===== config.mk =====
export PLATFORM = asap7
export DESIGN_NAME = glitch_sweep_sequencer
export DESIGN_NICKNAME = d
export VERILOG_FILES = /design/src/rtl/glitch_sweep_sequencer.sv
export SDC_FILE = /design/constraint.sdc
export NUM_CORES = 1
export LEC_CHECK = 0
export BUFFER_PORTS_ARGS = -buffer_cell BUFx2_ASAP7_75t_R
export CORE_ASPECT_RATIO = 1.25
export CORE_UTILIZATION = 39
export CORNER = BC
export CTS_CLUSTER_SIZE = 40
export DETAILED_ROUTE_END_ITERATION = 12
export GPL_TIMING_DRIVEN = 0
export PLACE_DENSITY = 0.62
export SLEW_MARGIN = 0
export SYNTH_ARGS = -nofsm -noshare
export SYNTH_HDL_FRONTEND = slang
export SYNTH_SLANG_ARGS = --single-unit

===== constraint.sdc =====
# times in ps, capacitances in fF
create_clock -name CLK -period 379 [get_ports CLK]
set_clock_uncertainty 5 [all_clocks]
set_input_delay 75.8 -clock CLK [delete_from_list [all_inputs] [get_ports CLK]]
set_output_delay 75.8 -clock CLK [all_outputs]
set_load 0.5 [all_outputs]

===== src/rtl/glitch_sweep_sequencer.sv =====
// Fault-injection sweep sequencer: per attempt it holds the target in reset,
// waits a delay, fires a glitch pulse, watches the debug GPIOs for a success
// code and streams a 7-byte log record. Delay sweeps fastest, then length.
//
// Log stream handshake: a byte moves on every cycle where log_valid && log_ready.
// Once log_valid is high it stays high and log_data stays stable until that
// byte moves; only abort or RST can withdraw a pending byte.
module glitch_sweep_sequencer #(
    parameter logic [15:0] RESET_CYCLES   = 16'h200,
    parameter logic [15:0] DELAY_MIN      = 16'h001,
    parameter logic [15:0] DELAY_MAX      = 16'h300,
    parameter logic [15:0] LEN_MIN        = 16'h100,
    parameter logic [15:0] LEN_MAX        = 16'h180,
    parameter logic [23:0] TIMEOUT_CYCLES = 24'd12_000_000,
    parameter logic [7:0]  CODE_A         = 8'h88,
    parameter logic [7:0]  CODE_B         = 8'h25
) (
    input  logic        CLK,
    input  logic        RST,
    input  logic        start,
    input  logic        abort,
    input  logic [7:0]  debug_in,
    output logic        reset_out,
    output logic        glitch_out,
    output logic        busy,
    output logic        success,
    output logic        sweep_done,
    output logic [15:0] cur_delay,
    output logic [15:0] cur_len,
    output logic [15:0] attempt_count,
    output logic        log_valid,
    output logic [7:0]  log_data,
    input  logic        log_ready,
    output logic [2:0]  state_dbg
);
    typedef enum logic [2:0] {
        S_IDLE, S_RESET, S_DELAY, S_GLITCH, S_WATCH, S_LOG, S_ADVANCE, S_DONE
    } state_t;

    localparam logic [23:0] RESET_LAST   = {8'd0, RESET_CYCLES} - 24'd1;
    localparam logic [23:0] TIMEOUT_LAST = TIMEOUT_CYCLES - 24'd1;

    state_t      state, state_n;
    logic [23:0] cnt, cnt_n;
    logic [15:0] delay_n, len_n, attempts_n;
    logic [7:0]  result, result_n;
    logic [2:0]  idx, idx_n;
    logic        valid_n, success_n, sweep_n;
    logic [7:0]  data_n;
    logic [7:0]  dbg_meta, dbg_sync;
    logic        code_hit;

    assign state_dbg = state;
    assign code_hit  = (dbg_sync == CODE_A) || (dbg_sync == CODE_B);

    function automatic logic [7:0] log_byte(input logic [2:0] i, input logic [15:0] d,
                                            input logic [15:0] l, input logic [7:0] r);
        case (i)
            3'd0:    log_byte = 8'h55;
            3'd1:    log_byte = 8'hAA;
            3'd2:    log_byte = d[15:8];
            3'd3:    log_byte = d[7:0];
            3'd4:    log_byte = l[15:8];
            3'd5:    log_byte = l[7:0];
            default: log_byte = r;
        endcase
    endfunction

    // Two-flop synchroniser for the asynchronous target debug GPIOs.
    always_ff @(posedge CLK or posedge RST) begin
        if (RST) begin
            dbg_meta <= 8'h00;
            dbg_sync <= 8'h00;
        end else begin
            dbg_meta <= debug_in;
            dbg_sync <= dbg_meta;
        end
    end

    // State, sweep position and registered (glitch-free) output pins.
    always_ff @(posedge CLK or posedge RST) begin
        if (RST) begin
            state         <= S_IDLE;
            cnt           <= 24'd0;
            cur_delay     <= DELAY_MIN;
            cur_len       <= LEN_MIN;
            attempt_count <= 16'd0;
            result        <= 8'h00;
            idx           <= 3'd0;
            log_valid     <= 1'b0;
            log_data      <= 8'h00;
            success       <= 1'b0;
            sweep_done    <= 1'b0;
            reset_out     <= 1'b0;
            glitch_out    <= 1'b0;
            busy          <= 1'b0;
        end else begin
            state         <= state_n;
            cnt           <= cnt_n;
            cur_delay     <= delay_n;
            cur_len       <= len_n;
            attempt_count <= attempts_n;
            result        <= result_n;
            idx           <= idx_n;
            log_valid     <= valid_n;
            log_data      <= data_n;
            success       <= success_n;
            sweep_done    <= sweep_n;
            reset_out     <= (state_n == S_RESET);
            glitch_out    <= (state_n == S_GLITCH);
            busy          <= (state_n != S_IDLE) && (state_n != S_DONE);
        end
    end

    // Next-state, phase counting, sweep stepping and log byte sequencing.
    always_comb begin
        state_n    = state;
        cnt_n      = cnt + 24'd1;
        delay_n    = cur_delay;
        len_n      = cur_len;
        attempts_n = attempt_count;
        result_n   = result;
        idx_n      = idx;
        valid_n    = log_valid;
        data_n     = log_data;
        success_n  = success;
        sweep_n    = sweep_done;

        if (abort) begin
            // abort outranks start; in IDLE it simply keeps the FSM idle
            state_n   = S_IDLE;
            cnt_n     = 24'd0;
            valid_n   = 1'b0;
            success_n = 1'b0;
            sweep_n   = 1'b0;
        end else begin
            case (state)
                S_IDLE, S_DONE: begin
                    cnt_n = 24'd0;
                    if (start) begin
                        state_n    = S_RESET;
                        delay_n    = DELAY_MIN;
                        len_n      = LEN_MIN;
                        attempts_n = 16'd1;
                        success_n  = 1'b0;
                        sweep_n    = 1'b0;
                    end
                end
                S_RESET: begin
                    if (cnt == RESET_LAST) begin
                        state_n = S_DELAY;
                        cnt_n   = 24'd0;
                    end
                end
                S_DELAY: begin
                    if (cnt == {8'd0, cur_delay} - 24'd1) begin
                        state_n = S_GLITCH;
                        cnt_n   = 24'd0;
                    end
                end
                S_GLITCH: begin
                    if (cnt == {8'd0, cur_len} - 24'd1) begin
                        state_n = S_WATCH;
                        cnt_n   = 24'd0;
                    end
                end
                S_WATCH: begin
                    if (code_hit || cnt == TIMEOUT_LAST) begin
                        state_n  = S_LOG;
                        cnt_n    = 24'd0;
                        idx_n    = 3'd0;
                        result_n = code_hit ? dbg_sync : 8'h00;
                    end
                end
                S_LOG: begin
                    cnt_n = 24'd0;
                    if (!log_valid) begin
                        valid_n = 1'b1;
                        data_n  = log_byte(3'd0, cur_delay, cur_len, result);
                    end else if (log_ready) begin
                        if (idx == 3'd6) begin
                            valid_n   = 1'b0;
                            state_n   = (result != 8'h00) ? S_DONE : S_ADVANCE;
                            success_n = (result != 8'h00);
                        end else begin
                            idx_n  = idx + 3'd1;
                            data_n = log_byte(idx + 3'd1, cur_delay, cur_len, result);
                        end
                    end
                end
                S_ADVANCE: begin
                    cnt_n = 24'd0;
                    if (cur_delay < DELAY_MAX) begin
                        delay_n = cur_delay + 16'd1;
                    end else if (cur_len < LEN_MAX) begin
                        delay_n = DELAY_MIN;
                        len_n   = cur_len + 16'd1;
                    end
                    if (cur_delay >= DELAY_MAX && cur_len >= LEN_MAX) begin
                        state_n = S_DONE;
                        sweep_n = 1'b1;
                    end else begin
                        state_n    = S_RESET;
                        attempts_n = (attempt_count == 16'hFFFF) ? attempt_count
                                                                 : attempt_count + 16'd1;
                    end
                end
                default: state_n = S_IDLE;
            endcase
        end
    end
endmodule


# After elaboration in Yosys (flattened, before gate mapping)
# Cells that the tools add are included.
op_classes:
  n_mux: 53
  n_addsub: 7
  eq_ne: 40
  magnitude_cmp: 4
  n_reduce_logical: 23
  bitwise: 1
ops:
  columns: ["op", "count"]
  rows:
  - ["2-to-1 mux 16 bit", 8]
  - ["2-to-1 mux 24 bit", 5]
  - ["one-hot mux 24 bit (5 select lines)", 1]
  - ["one-hot mux 16 bit (2 select lines)", 3]
  - ["adder 16 x 1 -> 16 bit, second input constant", 3]
  - ["equality test 24 bit", 2]
  - ["one-hot mux 8 bit (6 select lines)", 1]
  - ["2-to-1 mux 3 bit", 14]
  - ["subtractor 16 x 1 -> 17 bit, second input constant", 2]
  - ["2-to-1 mux 8 bit", 4]
  - ["adder 24 x 1 -> 24 bit, second input constant", 1]
  - ["equality test 24 bit, second input constant", 1]
  - ["equality test 24 x 9 -> 1 bit, second input constant", 1]
  - ["equality test 3 bit, second input constant", 7]
  - ["!= test 3 bit, second input constant", 7]
  - ["one-hot mux 3 bit (7 select lines)", 1]
  - ["!= test 2 bit, second input constant", 10]
  - ["equality test 16 bit, second input constant", 1]
  - [">= comparator 16 x 10 -> 1 bit, second input constant", 1]
  - [">= comparator 16 x 9 -> 1 bit, second input constant", 1]
  - ["less-than comparator 16 x 10 -> 1 bit, second input constant", 1]
  - ["less-than comparator 16 x 9 -> 1 bit, second input constant", 1]
  - ["equality test 3 x 2 -> 1 bit, second input constant", 5]
  - ["AND reduction 5 bit", 3]
  - ["20 further kinds", 44]
word_totals:
  output_inout_bits: 65
  ff_bits: 116
  input_bits: 13

# Depth between registers and ports, before layout
# Gate-level depths: netlist of the first run.
depth:
  ltp_word: 9
  mapped_depth: 11
  mapped_depth_nobuf: 8

# Worst setup path after synthesis of the first run
# Ideal clock, no wire load.
synth_timing:
  path_kind: "flip-flop to flip-flop"
  from: "register cnt[3]"
  to: "register cnt[22]"
  path_slack_ps: 68.0
  period_less_slack_ps: 311.0
  required_ps: 359.1
  stages_incl_launch_ff: 10
  arrival_ps: 291.1
  cell_sequence: "DFFASRHQNx1 -> OR4x1 -> OR3x1 -> OR5x1 -> BUFx2 -> OR3x1 -> OR2x2 -> OR2x2 -> XOR2x2 -> AND3x1"
synth_between:
  elab_chain_cells: 5
  elab_cells_between_ends: 12
  cone_classes: "1 x add/sub; 4 x eq/ne; 6 x mux; 1 x reduce/logical"
synth_rtl:
  columns: ["element", "line", "rtl"]
  rows:
  - ["from (decl)", "44", "logic [23:0] cnt, cnt_n;"]
  - ["from (signal assigned)", "99", "cnt <= cnt_n;"]
  - ["parallel branches: the longest is 3 deep, another holds adder 24 x 1 -> 24 bit", null, null]
  - ["one-hot mux 24 bit (5 select lines) *", "137", "case (state)"]
  - ["2-to-1 mux 24 bit *", "129", "if (abort) begin"]
  - ["via cnt_n[22]", "44", null]
# Mark *: on every way through the listed nets, which the timed path passes.
# A chain may end at the register's enable or synchronous reset.

# Final worst setup path of the first run
layout_timing:
  from: "register cur_len[13]"
  to: "register cur_len[12]"
layout_between:
  elab_chain_cells: 3
layout_rtl:
  columns: ["element", "line", "rtl"]
  rows:
  - ["from (decl)", "29", "output logic [15:0] cur_len,"]
  - ["from (signal assigned)", "101", "cur_len <= len_n;"]
  - ["less-than comparator 16 x 9 -> 1 bit", "195", "end else if (cur_len < LEN_MAX) begin"]
  - ["!= test 2 bit (no source line)", null, null]
  - ["AND reduction 5 bit (no source line)", null, null]
# Every way passes these cells.

==> metrics.json, run 1 <==
{
  "clock_tree": {
    "max-clock-path-buffers": 2,
    "clk_pin_slew_ps": 25,
    "clock-sinks": 104,
    "post_cts_resize_count": 0,
    "cts_buffers": 9,
    "htreeDepth": 3,
    "cts_setup_buffers": 0,
    "clockRootBuffer": "BUFx4_ASAP7_75t_R",
    "ctsHoldBuffers": 0,
    "tritoncts": "done",
    "insertion_delay_ps": 54
  },
  "cells_and_area": {
    "num_antenna_cells": 0,
    "drive_gt1_frac": 0.335,
    "final_net_count": 915,
    "finalCoreUtilization": 0.462,
    "fin_area_sq_um": 114,
    "area.growth.synth_to_final_pct": 17.0
  },
  "synth": {
    "cell_variety_after_synth": 39,
    "synth_area_leader_cell": "DFFASRHQNx1_ASAP7_75t_R",
    "synth-seq-cells": 104,
    "avgSynthCellArea_sq_um": 0.138,
    "synth_top_cell_area_share": 0.403,
    "synth_flop_cell": "DFFASRHQNx1_ASAP7_75t_R",
    "synth-seq-area-share": 0.403,
    "synth-async-reset-ratio": 1.00,
    "post_synthesis_cell_count": 710,
    "synth_area_leaders": "DFFASRHQNx1_ASAP7_75t_R, XNOR2x2_ASAP7_75t_R, INVx1_ASAP7_75t_R",
    "yosysWarningCount": 1,
    "yosys-top-cells-count": "DFFASRHQNx1_ASAP7_75t_R, INVx1_ASAP7_75t_R, NAND2x1_ASAP7_75t_R",
    "summed_instance_area_of_the_synthesized_netlist_sq_um": 97.7,
    "most_numerous_cell_in_the_yosys_netlist": "DFFASRHQNx1_ASAP7_75t_R"
  },
  "drt": {
    "routed-via-count": 7011,
    "detail_route.first_pass.iterations": 4,
    "route.detailed.vias_per_inst": 6.76,
    "antenna_violating_nets_post_route": 0,
    "drcViolationCount": 0,
    "drt-total-wl_microns": 2070,
    "avgRoutedWirePerCell_microns": 2.00,
    "initial_drt_markers": 145
  },
  "grt": {
    "grt_start_max_net_pins": 39,
    "grt-ovfl-total": 0,
    "grt_use_total": 0.0798,
    "grt_pass1_vias": 6384,
    "grt_first_pass_wirelength_microns": 3230
  },
  "critical_path": {
    "count_of_buffer_and_inverter_cells_on_the_critical_path": 1,
    "reg2reg_setup_slack_ps": 44,
    "r2r.worst_path.cells": 9,
    "cp-start-kind": "register",
    "timing.critical_path.to_type": "register",
    "path_cells": "NAND2x1 > OR5x1 > AO221x1 > BUFx6f > OR4x1 > OR5x1 > OR3x1 > OR3x1 > AOI21x1",
    "worst-setup-path-type": "register to register",
    "r2r-end": "cur_len[12]",
    "critical_path.max_stage_delay_ps": 65,
    "worstReg2RegStart": "cur_len[13]",
    "timing.critical_path.required_ps": 412,
    "cp_max_fo": 10,
    "worst_ep_arrival_time_ps": 368,
    "cp_top_family": "simple AND/OR/NAND/NOR gates",
    "crit_slowest_cell": "DFFASRHQNx1_ASAP7_75t_R"
  },
  "floorplanning": {
    "die_w_microns": 16.2,
    "die_area_sq_um": 318,
    "num_rows": 65,
    "io-pin-count": 78,
    "start_util": 0.395,
    "core_area_sq_um": 247,
    "die_y_microns": 19.7
  },
  "run_status": {
    "run_status": "complete, no violations"
  },
  "sta": {
    "worst_margin_pin_slew_ps": 148,
    "timing_hold_violations_final": 0,
    "timing.setup.tns_ps": 0,
    "final_period_minus_worst_setup_slack_ps": 335,
    "max_slew_margin": 0.538,
    "setup_viol_count_final": 0,
    "maxClockFrequency_mhz": 2990,
    "finalMaxSlewViolations": 0,
    "final.period_utilization": 0.883,
    "final.setup.worst_slack_ps": 44.4,
    "unrepaired_setup_endpoints_after_global_routing": "false"
  },
  "pwr": {
    "cellInternalPower_w": 0.000433,
    "static-leakage-power_nw": 63.6,
    "design_power_total_w": 0.000694,
    "power_frac_seq": 0.445,
    "combPwrFrac": 0.219,
    "clock_power_share": 0.336,
    "power.switching_w": 0.000261,
    "switching_share": 0.377,
    "power-per-cell-area_nw_per_um2": 6070,
    "max-vdd-ir-drop_uv": 2040
  },
  "placement": {
    "placement.cell_area_sq_um": 112,
    "place_ws_ps": 36.0,
    "dp.final_hpwl_microns": 1590,
    "io_buffer_count": 71,
    "gp_congestion": 0.555
  },
  "job": {
    "cap_violations": 0
  },
  "worst_hold_path": {
    "whs_endpoint": "dbg_meta[5]",
    "holdCritStartpoint": "debug_in[5]",
    "worstHoldPathCells": 1,
    "worst_hold_path_type": "input port to register"
  }
}
==> per-stage QoR <==
step	hold WS [ps]	instances
6_report	14.8	1037
5_1_grt	9.59	1037
4_1_cts	12.2	1037
3_5_place_dp	26.4	1021
3_3_place_gp	26.0	1019
2_1_floorplan	25.8	818
==> layout by cell type (no fill, tap or decap), drive strengths merged, types with 2 or more instances in the layout <==
cell | netlist | layout
NAND2 | 46 | 46
XOR2 | 16 | 16
NOR2 | 16 | 16
AO221 | 3 | 3
BUF | 56 | 138
AND4 | 32 | 32
DFFASRHQN | 104 | 104
AO32 | 3 | 3
AOI22 | 4 | 4
OA21 | 29 | 29
NOR3 | 2 | 2
OAI21 | 26 | 26
OR4 | 20 | 20
OR2 | 30 | 30
TIELO | 1 | 6
CKINVDC | 0 | 3
AND3 | 43 | 43
OAI22 | 9 | 9
AO21 | 21 | 21
OA211 | 14 | 14
OA22 | 3 | 3
TIEHI | 1 | 104
NAND3 | 5 | 5
XNOR2 | 36 | 36
OR5 | 7 | 7
AND2 | 25 | 25
AND5 | 14 | 14
AOI21 | 11 | 11
OR3 | 36 | 36
INV | 92 | 96
==> layout make-up <==
class | count | area [sq um]
plain buffers | 56 | 4.77
repair buffers | 73 | 5.82
flip-flops and latches | 104 | 39.4
clock inverters | 7 | 1.37
multi-input cells | 456 | 49.4
clock buffers | 9 | 0.919
well taps | 130 | 3.79
tie cells | 110 | 4.81
fillers | 1371 | 133
inverters | 92 | 4.04
==> registers in the layout, summed over array words and instances, names as in the netlist, 2 cells and up <==
name           cells
attempt_count     16
cnt               24
cur_len           16
dbg_sync           8
cur_delay         10
state_dbg          3
idx                3
log_data           8
dbg_meta           8
result             2
==> logic make-up after synthesis <==
| kind of cell | Yosys count | synth area share |
|---|---|---|
| flops | 104 | 0.403 |
| buf+inv | 148 | 0.0900 |
| other cells | 2 | 0.000895 |
| xor+xnor | 52 | 0.0853 |
| simple gates | 276 | 0.268 |
| compound gates | 128 | 0.152 |
==> worst max-delay path by stage <==
stage / start / endpoint / cells past startpoint / slack (ps)
CTS: cur_len[13] / cur_len[12] / 9 / 47
finish: cur_len[13] / cur_len[12] / 9 / 44
global placement: RST / cur_delay[0] / 2 / -74
detailed placement: start / cur_len[12] / 10 / 36
global route: cur_len[13] / cur_len[12] / 9 / 36
floorplan: RST / cur_delay[0] / 1 / 25
==> power groups by stage <==
stage,Combinational (W),Clock [W],Sequential (W)
final,0.000152,0.000233,0.000309
after global routing,0.000160,0.000251,0.000311
after CTS,0.000152,0.000238,0.000309
after detailed placement,0.000152,0,0.000318
after global placement,0.000148,0,0.000319
after floorplan,0.000119,0,0.000316
==> routing by layer <==
layer  wire length [microns]  track usage  part of all wire  up-vias
M7                         0            0                 0        -
M2                       747        0.166              0.36     3931
M5                        71       0.0265             0.034        0
M6                         0            0                 0        0
M1                         -            -                 -     2686
M4                       138       0.0169             0.067       78
M3                      1110        0.177              0.54      316
Note: power is estimated with default switching activity, not from simulation.
==> run 2, diff against run 1 <==
- CORE_UTILIZATION: 39 -> 45
- PLACE_DENSITY: 0.62 -> 0.68
==> run 2 against run 1 <==
Net effect:
- clock power up 14%
- highest routed layer unchanged
- largest power group unchanged
- total power up 4.5%
- first-iteration DRC count up 17%
- routed wire length down 2.0%
- setup slack better by 0.56 ps
==> metrics.json, run 2 (synthesis results as in run 1) <==
{
  "run_status": {
    "run_status": "complete, no violations"
  },
  "critical_path": {
    "crit_slowest_cell": "DFFASRHQNx1_ASAP7_75t_R",
    "cp.depth": {"value": 9, "change": "unchanged"},
    "timing.critical_path.required": {"value": 414, "unit": "ps", "change": "+2 ps"},
    "worstReg2RegStart": "cnt[3]",
    "reg2reg_setup_slack": {"value": 45, "unit": "ps", "change": "about the same"},
    "timing.critical_path.to_type": "register",
    "cp-start-kind": "register",
    "startpoint": "cnt[3]",
    "r2r-end": "cnt[22]",
    "critical_path.max_stage_delay": {"value": 62, "unit": "ps", "change": "-3 ps"},
    "count_of_buffer_and_inverter_cells_on_the_critical_path": {"value": 1, "change": "unchanged"},
    "worst_ep_arrival_time": {"value": 369, "unit": "ps", "change": "about the same"},
    "path_cells": "OR4x1 > OR3x1 > OR5x1 > BUFx2 > OR3x1 > OR2x2 > OR2x2 > XOR2x2 > AND3x1",
    "r2r.worst_path.cells": {"value": 9, "change": "unchanged"},
    "cp_top_family": "simple AND/OR/NAND/NOR gates",
    "cp_max_fo": {"value": 6, "change": "-4"},
    "worst-setup-path-type": "register to register",
    "setup.worst_path.end": "cnt[22]"
  },
  "cells_and_area": {
    "layout_common_cells": "BUFx2_ASAP7_75t_R, DFFASRHQNx1_ASAP7_75t_R, TIEHIx1_ASAP7_75t_R",
    "area_of_combinational_cells_with_multiple_inputs": {"value": 49.4, "unit": "sq um", "change": "unchanged"},
    "finalCoreUtilization": {"value": 0.540, "change": "+0.0782"},
    "top_register": "cnt",
    "num_antenna_cells": {"value": 0, "change": "unchanged"},
    "drive_gt1_frac": {"value": 0.335, "change": "unchanged"},
    "final_net_count": {"value": 915, "change": "unchanged"},
    "area.growth.synth_to_final_pct": 17.6,
    "seqCellArea": {"value": 39.4, "unit": "sq um", "change": "unchanged"},
    "layout.cells.most_common": "BUFx2_ASAP7_75t_R",
    "largest_register_ffs": {"value": 24, "change": "unchanged"},
    "reg_top3": "cnt x24, attempt_count x16, cur_len x16",
    "n_fill_cell": {"value": 1216, "change": "-11%"},
    "layout.cells.non_filler": {"value": 1027, "change": "-0.96%"}
  },
  "sta": {
    "maxClockFrequency": {"value": 2990, "unit": "MHz", "change": "+0.17%"},
    "max_slew_margin": {"value": 0.625, "change": "+0.0870"},
    "finalMaxSlewViolations": {"value": 0, "change": "unchanged"},
    "unrepaired_setup_endpoints_after_global_routing": "false",
    "setup_viol_count_final": {"value": 0, "change": "unchanged"},
    "final.period_utilization": {"value": 0.881, "change": "-0.00147"},
    "timing_hold_violations_final": {"value": 0, "change": "unchanged"},
    "worst_margin_pin_slew": {"value": 120, "unit": "ps", "change": "-27.8 ps"},
    "hold-worst-slack": {"value": 13.7, "unit": "ps", "change": "-1.12 ps"},
    "final.setup.worst_slack": {"value": 44.9, "unit": "ps", "change": "+0.556 ps"},
    "final_period_minus_worst_setup_slack": {"value": 334, "unit": "ps", "change": "-0.556 ps"}
  },
  "floorplanning": {
    "io-pin-count": {"value": 78, "change": "unchanged"},
    "die_area": {"value": 280, "unit": "sq um", "change": "-12%"},
    "die_y": {"value": 18.5, "unit": "microns", "change": "-6.2%"},
    "start_util": {"value": 0.460, "change": "+0.0646"},
    "num_rows": {"value": 60, "change": "-7.7%"},
    "die_w": {"value": 15.2, "unit": "microns", "change": "-6.0%"},
    "core_area": {"value": 213, "unit": "sq um", "change": "-14%"}
  },
  "grt": {
    "grt_use_total": {"value": 0.0897, "change": "+0.00988"},
    "grt-ovfl-total": {"value": 0, "change": "unchanged"},
    "grt_pass1_vias": {"value": 6352, "change": "-0.50%"},
    "grt_start_max_net_pins": {"value": 42, "change": "+7.7%"},
    "grt_first_pass_wirelength": {"value": 3230, "unit": "microns", "change": "+0.25%"}
  },
  "placement": {
    "place_ws": {"value": 35.9, "unit": "ps", "change": "-0.149 ps"},
    "dp.final_hpwl": {"value": 1550, "unit": "microns", "change": "-2.7%"},
    "dp.cells": {"value": 1011, "change": "-0.98%"},
    "io_buffer_count": {"value": 71, "change": "unchanged"},
    "gp_congestion": {"value": 0.561, "change": "+1.2%"}
  },
  "pwr": {
    "power-per-cell-area": {"value": 6310, "unit": "nW/um^2", "change": "+4.0%"},
    "max-vdd-ir-drop": {"value": 2400, "unit": "uV", "change": "+17%"},
    "static-leakage-power": {"value": 63.9, "unit": "nW", "change": "+0.47%"},
    "design_power_total": {"value": 0.000725, "unit": "W", "change": "+4.5%"}
  },
  "drt": {
    "initial_drt_markers": {"value": 170, "change": "+17%"},
    "routed-via-count": {"value": 7021, "change": "+0.14%"},
    "avgRoutedWirePerCell": {"value": 1.97, "unit": "microns", "change": "-1.0%"},
    "detail_route.first_pass.iterations": {"value": 4, "change": "unchanged"},
    "drcViolationCount": {"value": 0, "change": "unchanged"},
    "route.detailed.vias_per_inst": {"value": 6.84, "change": "+1.1%"},
    "dr_wl_m3": {"value": 1070, "unit": "microns", "change": "-4.1%"},
    "drt-total-wl": {"value": 2030, "unit": "microns", "change": "-2.0%"},
    "drt-m2-wl": {"value": 758, "unit": "microns", "change": "+1.5%"},
    "antenna_violating_nets_post_route": {"value": 0, "change": "unchanged"},
    "sum_of_m4_wire_segment_lengths_after_detailed_routing": {"value": 133, "unit": "microns", "change": "-3.6%"}
  },
  "clock_tree": {
    "post_cts_resize_count": {"value": 0, "change": "unchanged"},
    "cts_setup_buffers": {"value": 0, "change": "unchanged"},
    "htreeDepth": {"value": 3, "change": "unchanged"},
    "insertion_delay": {"value": 53, "unit": "ps", "change": "about the same"},
    "cts_buffers": {"value": 9, "change": "unchanged"},
    "clk_pin_slew": {"value": 28, "unit": "ps", "change": "+3 ps"},
    "tritoncts": "done",
    "clock-sinks": {"value": 104, "change": "unchanged"},
    "max-clock-path-buffers": {"value": 2, "change": "unchanged"},
    "ctsHoldBuffers": {"value": 0, "change": "unchanged"},
    "clockRootBuffer": "BUFx4_ASAP7_75t_R"
  },
  "worst_hold_path": {
    "worst_hold_path_type": "input port to register"
  },
  "job": {
    "cap_violations": {"value": 0, "change": "unchanged"}
  }
}
==> run 2: changes by cell type in the layout (fill, tap and decap cells not counted), sizes merged <==
| cell | before | now |
|---|---|---|
| INV | 96 | 93 |
| CKINVDC | 3 | 6 |
==> run 2: worst min-delay path by stage <==
stage | start | end | slack (ps) | depth (start not counted)
CTS | debug_in[6] | dbg_meta[6] | 11 | 1
finish | debug_in[6] | dbg_meta[6] | 14 | 1
floorplan | dbg_meta[0] | dbg_sync[0] | 26 | 1
global placement | dbg_meta[1] | dbg_sync[1] | 26 | 1
detailed placement | dbg_meta[5] | dbg_sync[5] | 26 | 1
global route | debug_in[6] | dbg_meta[6] | 9 | 1
==> run 2: through the flow <==
stage,cell area [sq um],TNS [ps]
finish,115,0
global route,115,0
CTS,115,0
detailed placement,112,0
global placement,111,-120
floorplan,102,0
==> run 2: routing by layer <==
| layer | global-route usage | share of wire |
|---|---|---|
| M2 | 0.199 | 0.37 |
| M3 | 0.191 | 0.53 |
| M4 | 0.0172 | 0.066 |
| M5 | 0.0298 | 0.035 |
| M6 | 0 | 0 |
| M7 | 0 | 0 |
==> run 2: area by class of cell <==
class / count / area share
Timing Repair Buffer: 73 / 0.0506
Tap cell: 120 / 0.0305
Buffer: 56 / 0.0415
Inverter: 92 / 0.0352
Clock buffer: 9 / 0.00799
Tie cell: 110 / 0.0419
Sequential cell: 104 / 0.343
Multi-Input combinational cell: 456 / 0.430
Clock inverter: 7 / 0.0192
==> run 2: where the power goes <==
group / leakage [nW] / switching (W) / internal [W]
Clock: 1.57 / 0.000182 / 0.0000831
Sequential: 11.1 / 0.0000195 / 0.000289
Combinational: 51.2 / 0.0000819 / 0.0000697
Total: 63.9 / 0.000283 / 0.000442
==> run 3, diff against run 2 <==
- CORE_ASPECT_RATIO: 1.25 -> default
==> run 3 against run 2 <==
Net effect:
- setup slack improved by 0.56 ps
- sequential power barely moved
- utilization fell by 1.1 points
- die area fell by 0.14%
- clock power fell by 3%
- critical path depth did not move
- count of clock-buffer cells in the layout rose by 3
- sequential share of layout area rose by 0.48 points
- combinational power barely moved
- via count fell by 0.14%
- fmax rose by 0.17%
- flip-flop and latch count did not move
==> metrics.json, run 3 (synthesis results as in run 1) <==
{
  "sta": {
    "finalMaxSlewViolations": {"value": 0, "change": "unchanged"},
    "worst_margin_pin_slew": {"value": 135, "unit": "ps", "change": "+14.9 ps"},
    "final_period_minus_worst_setup_slack": {"value": 334, "unit": "ps", "change": "-0.556 ps"},
    "timing_hold_violations_final": {"value": 0, "change": "unchanged"},
    "timing.setup.tns": {"value": 0, "unit": "ps", "change": "unchanged"},
    "maxClockFrequency": {"value": 3000, "unit": "MHz", "change": "+0.17%"},
    "setup_viol_count_final": {"value": 0, "change": "unchanged"},
    "final.period_utilization": {"value": 0.880, "change": "-0.00147"},
    "max_slew_margin": {"value": 0.579, "change": "-0.0466"},
    "unrepaired_setup_endpoints_after_global_routing": "false"
  },
  "cells_and_area": {
    "top_register": "cnt",
    "area.growth.synth_to_final_pct": 16.0,
    "n_fill_cell": {"value": 1177, "change": "-3.2%"},
    "largest_register_ffs": {"value": 24, "change": "unchanged"},
    "reg_top3": "cnt x24, attempt_count x16, cur_len x16",
    "area_of_combinational_cells_with_multiple_inputs": {"value": 49.4, "unit": "sq um", "change": "unchanged"},
    "layout_common_cells": "BUFx2_ASAP7_75t_R, DFFASRHQNx1_ASAP7_75t_R, TIEHIx1_ASAP7_75t_R",
    "num_antenna_cells": {"value": 0, "change": "unchanged"},
    "seqCellArea": {"value": 39.4, "unit": "sq um", "change": "unchanged"},
    "layout.cells.most_common": "BUFx2_ASAP7_75t_R",
    "layout.cells.non_filler": {"value": 1014, "change": "-1.3%"},
    "final_net_count": {"value": 915, "change": "unchanged"},
    "drive_gt1_frac": {"value": 0.334, "change": "-0.000734"}
  },
  "drt": {
    "avgRoutedWirePerCell": {"value": 1.99, "unit": "microns", "change": "+0.83%"},
    "drcViolationCount": {"value": 0, "change": "unchanged"},
    "top_signal_layer_used": "M5",
    "route.detailed.vias_per_inst": {"value": 6.91, "change": "+1.1%"},
    "routed-via-count": {"value": 7011, "change": "-0.14%"},
    "initial_drt_markers": {"value": 144, "change": "-15%"},
    "drt-total-wl": {"value": 2020, "unit": "microns", "change": "-0.44%"},
    "sum_of_m4_wire_segment_lengths_after_detailed_routing": {"value": 149, "unit": "microns", "change": "+12%"},
    "antenna_violating_nets_post_route": {"value": 0, "change": "unchanged"},
    "detail_route.first_pass.iterations": {"value": 4, "change": "unchanged"},
    "dr_wl_m3": {"value": 1000, "unit": "microns", "change": "-5.9%"},
    "drt-m2-wl": {"value": 812, "unit": "microns", "change": "+7.1%"}
  },
  "grt": {
    "grt_pass1_vias": {"value": 6210, "change": "-2.2%"},
    "grt_start_max_net_pins": {"value": 41, "change": "-2.4%"},
    "grt_first_pass_wirelength": {"value": 3170, "unit": "microns", "change": "-2.1%"},
    "grt-ovfl-total": {"value": 0, "change": "unchanged"},
    "grt_use_total": {"value": 0.0875, "change": "-0.00218"}
  },
  "clock_tree": {
    "cts_setup_buffers": {"value": 0, "change": "unchanged"},
    "post_cts_resize_count": {"value": 0, "change": "unchanged"},
    "insertion_delay": {"value": 50, "unit": "ps", "change": "-3 ps"},
    "cts_buffers": {"value": 9, "change": "unchanged"},
    "htreeDepth": {"value": 3, "change": "unchanged"},
    "clockRootBuffer": "BUFx4_ASAP7_75t_R",
    "clk_pin_slew": {"value": 23, "unit": "ps", "change": "-5 ps"},
    "max-clock-path-buffers": {"value": 2, "change": "unchanged"},
    "clock-sinks": {"value": 104, "change": "unchanged"},
    "tritoncts": "done",
    "ctsHoldBuffers": {"value": 0, "change": "unchanged"}
  },
  "placement": {
    "io_buffer_count": {"value": 71, "change": "unchanged"},
    "dp.cells": {"value": 999, "change": "-1.2%"},
    "gp_congestion": {"value": 0.608, "change": "+8.4%"},
    "dp.final_hpwl": {"value": 1520, "unit": "microns", "change": "-1.9%"}
  },
  "critical_path": {
    "worst-setup-path-type": "register to register",
    "timing.critical_path.to_type": "register",
    "worst_ep_arrival_time": {"value": 365, "unit": "ps", "change": "-4 ps"},
    "cp_max_fo": {"value": 10, "change": "+4"},
    "timing.critical_path.required": {"value": 411, "unit": "ps", "change": "-4 ps"},
    "cp-start-kind": "register",
    "path_cells": "NAND2x1 > OR5x1 > AO221x1 > BUFx6f > OR4x1 > OR5x1 > OR3x1 > OR3x1 > AOI21x1",
    "crit_slowest_cell": "DFFASRHQNx1_ASAP7_75t_R",
    "reg2reg_setup_slack": {"value": 45, "unit": "ps", "change": "about the same"},
    "critical_path.max_stage_delay": {"value": 65, "unit": "ps", "change": "+3 ps"}
  },
  "job": {
    "cap_violations": {"value": 0, "change": "unchanged"}
  },
  "floorplanning": {
    "io-pin-count": {"value": 78, "change": "unchanged"},
    "num_rows": {"value": 54, "change": "-10%"},
    "die_area": {"value": 280, "unit": "sq um", "change": "-0.14%"},
    "die_w": {"value": 16.7, "unit": "microns", "change": "+10%"},
    "core_area": {"value": 214, "unit": "sq um", "change": "+0.74%"},
    "start_util": {"value": 0.456, "change": "-0.00338"},
    "die_y": {"value": 16.7, "unit": "microns", "change": "-9.4%"}
  },
  "worst_hold_path": {
    "worst_hold_path_type": "input port to register"
  },
  "pwr": {
    "static-leakage-power": {"value": 63.9, "unit": "nW", "change": "about the same"},
    "power-per-cell-area": {"value": 6320, "unit": "nW/um^2", "change": "+0.16%"},
    "max-vdd-ir-drop": {"value": 2210, "unit": "uV", "change": "-7.7%"}
  },
  "run_status": {
    "run_status": "complete, no violations"
  }
}
-- run 3: cell count changes in the layout (fill, tap and decap cells not counted), sizes merged --
| cell | delta |
|---|---|
| INV | +2 |
| BUF | +3 |
| CKINVDC | -6 |
-- run 3: worst max-delay path, delay by kind of cell, from the launching register on --
| family | cells | cell delay, ps |
|---|---|---|
| AO/OA/AOI/OAI | 2 | 35 |
| flip-flops | 1 | 65 |
| buffers and inverters | 1 | 16 |
| AND/OR/NAND/NOR | 6 | 194 |
-- run 3: path summary, 6_finish.rpt --
kind | startpoint | to | cells after the start
worst max register to register | cur_len[13] | cur_len[12] | 9
worst min-delay path | debug_in[1] | dbg_meta[1] | 1
worst max-delay path | cur_len[13] | cur_len[12] | 9
min in group asynchronous | RST | cnt[14] | 2
max in group asynchronous | RST | cur_len[8] | 4
worst min register to register | dbg_meta[2] | dbg_sync[2] | 1
-- run 3: area by class of cell --
type                            instances  share of cell area
Tap cell                              108              0.0278
Buffer                                 56              0.0421
Timing Repair Buffer                   73              0.0513
Inverter                               92              0.0356
Sequential cell                       104               0.348
Tie cell                              110              0.0425
Multi-Input combinational cell        456               0.436
Clock buffer                           12              0.0143
Clock inverter                          3             0.00232
-- run 3: per-layer routing --
| layer | GRT usage | vias to the layer above |
|---|---|---|
| M1 | - | 2685 |
| M2 | 0.212 | 3891 |
| M3 | 0.173 | 378 |
| M4 | 0.0211 | 57 |
| M5 | 0.0233 | 0 |
| M6 | 0 | 0 |
| M7 | 0 | - |
-- run 3: report_power, final --
| part | switching [W] | internal [W] | total [W] |
|---|---|---|---|
| registers | 0.0000195 | 0.000289 | 0.000309 |
| clock network | 0.000141 | 0.000116 | 0.000256 |
| logic | 0.0000817 | 0.0000696 | 0.000151 |
-- run 3: per-stage QoR --
step,utilization,hold slack (ps),power [W],setup slack [ps],instance area (sq um)
after global routing,0.529,12.3,0.000742,37.5,113
final,0.529,16.3,0.000716,45.5,113
after detailed placement,0.520,26.2,0.000469,34.8,111
after CTS,0.529,14.9,0.000721,48.8,113
after global placement,0.517,25.9,0.000466,-62.4,111
after floorplan,-,25.8,0.000435,25.4,102
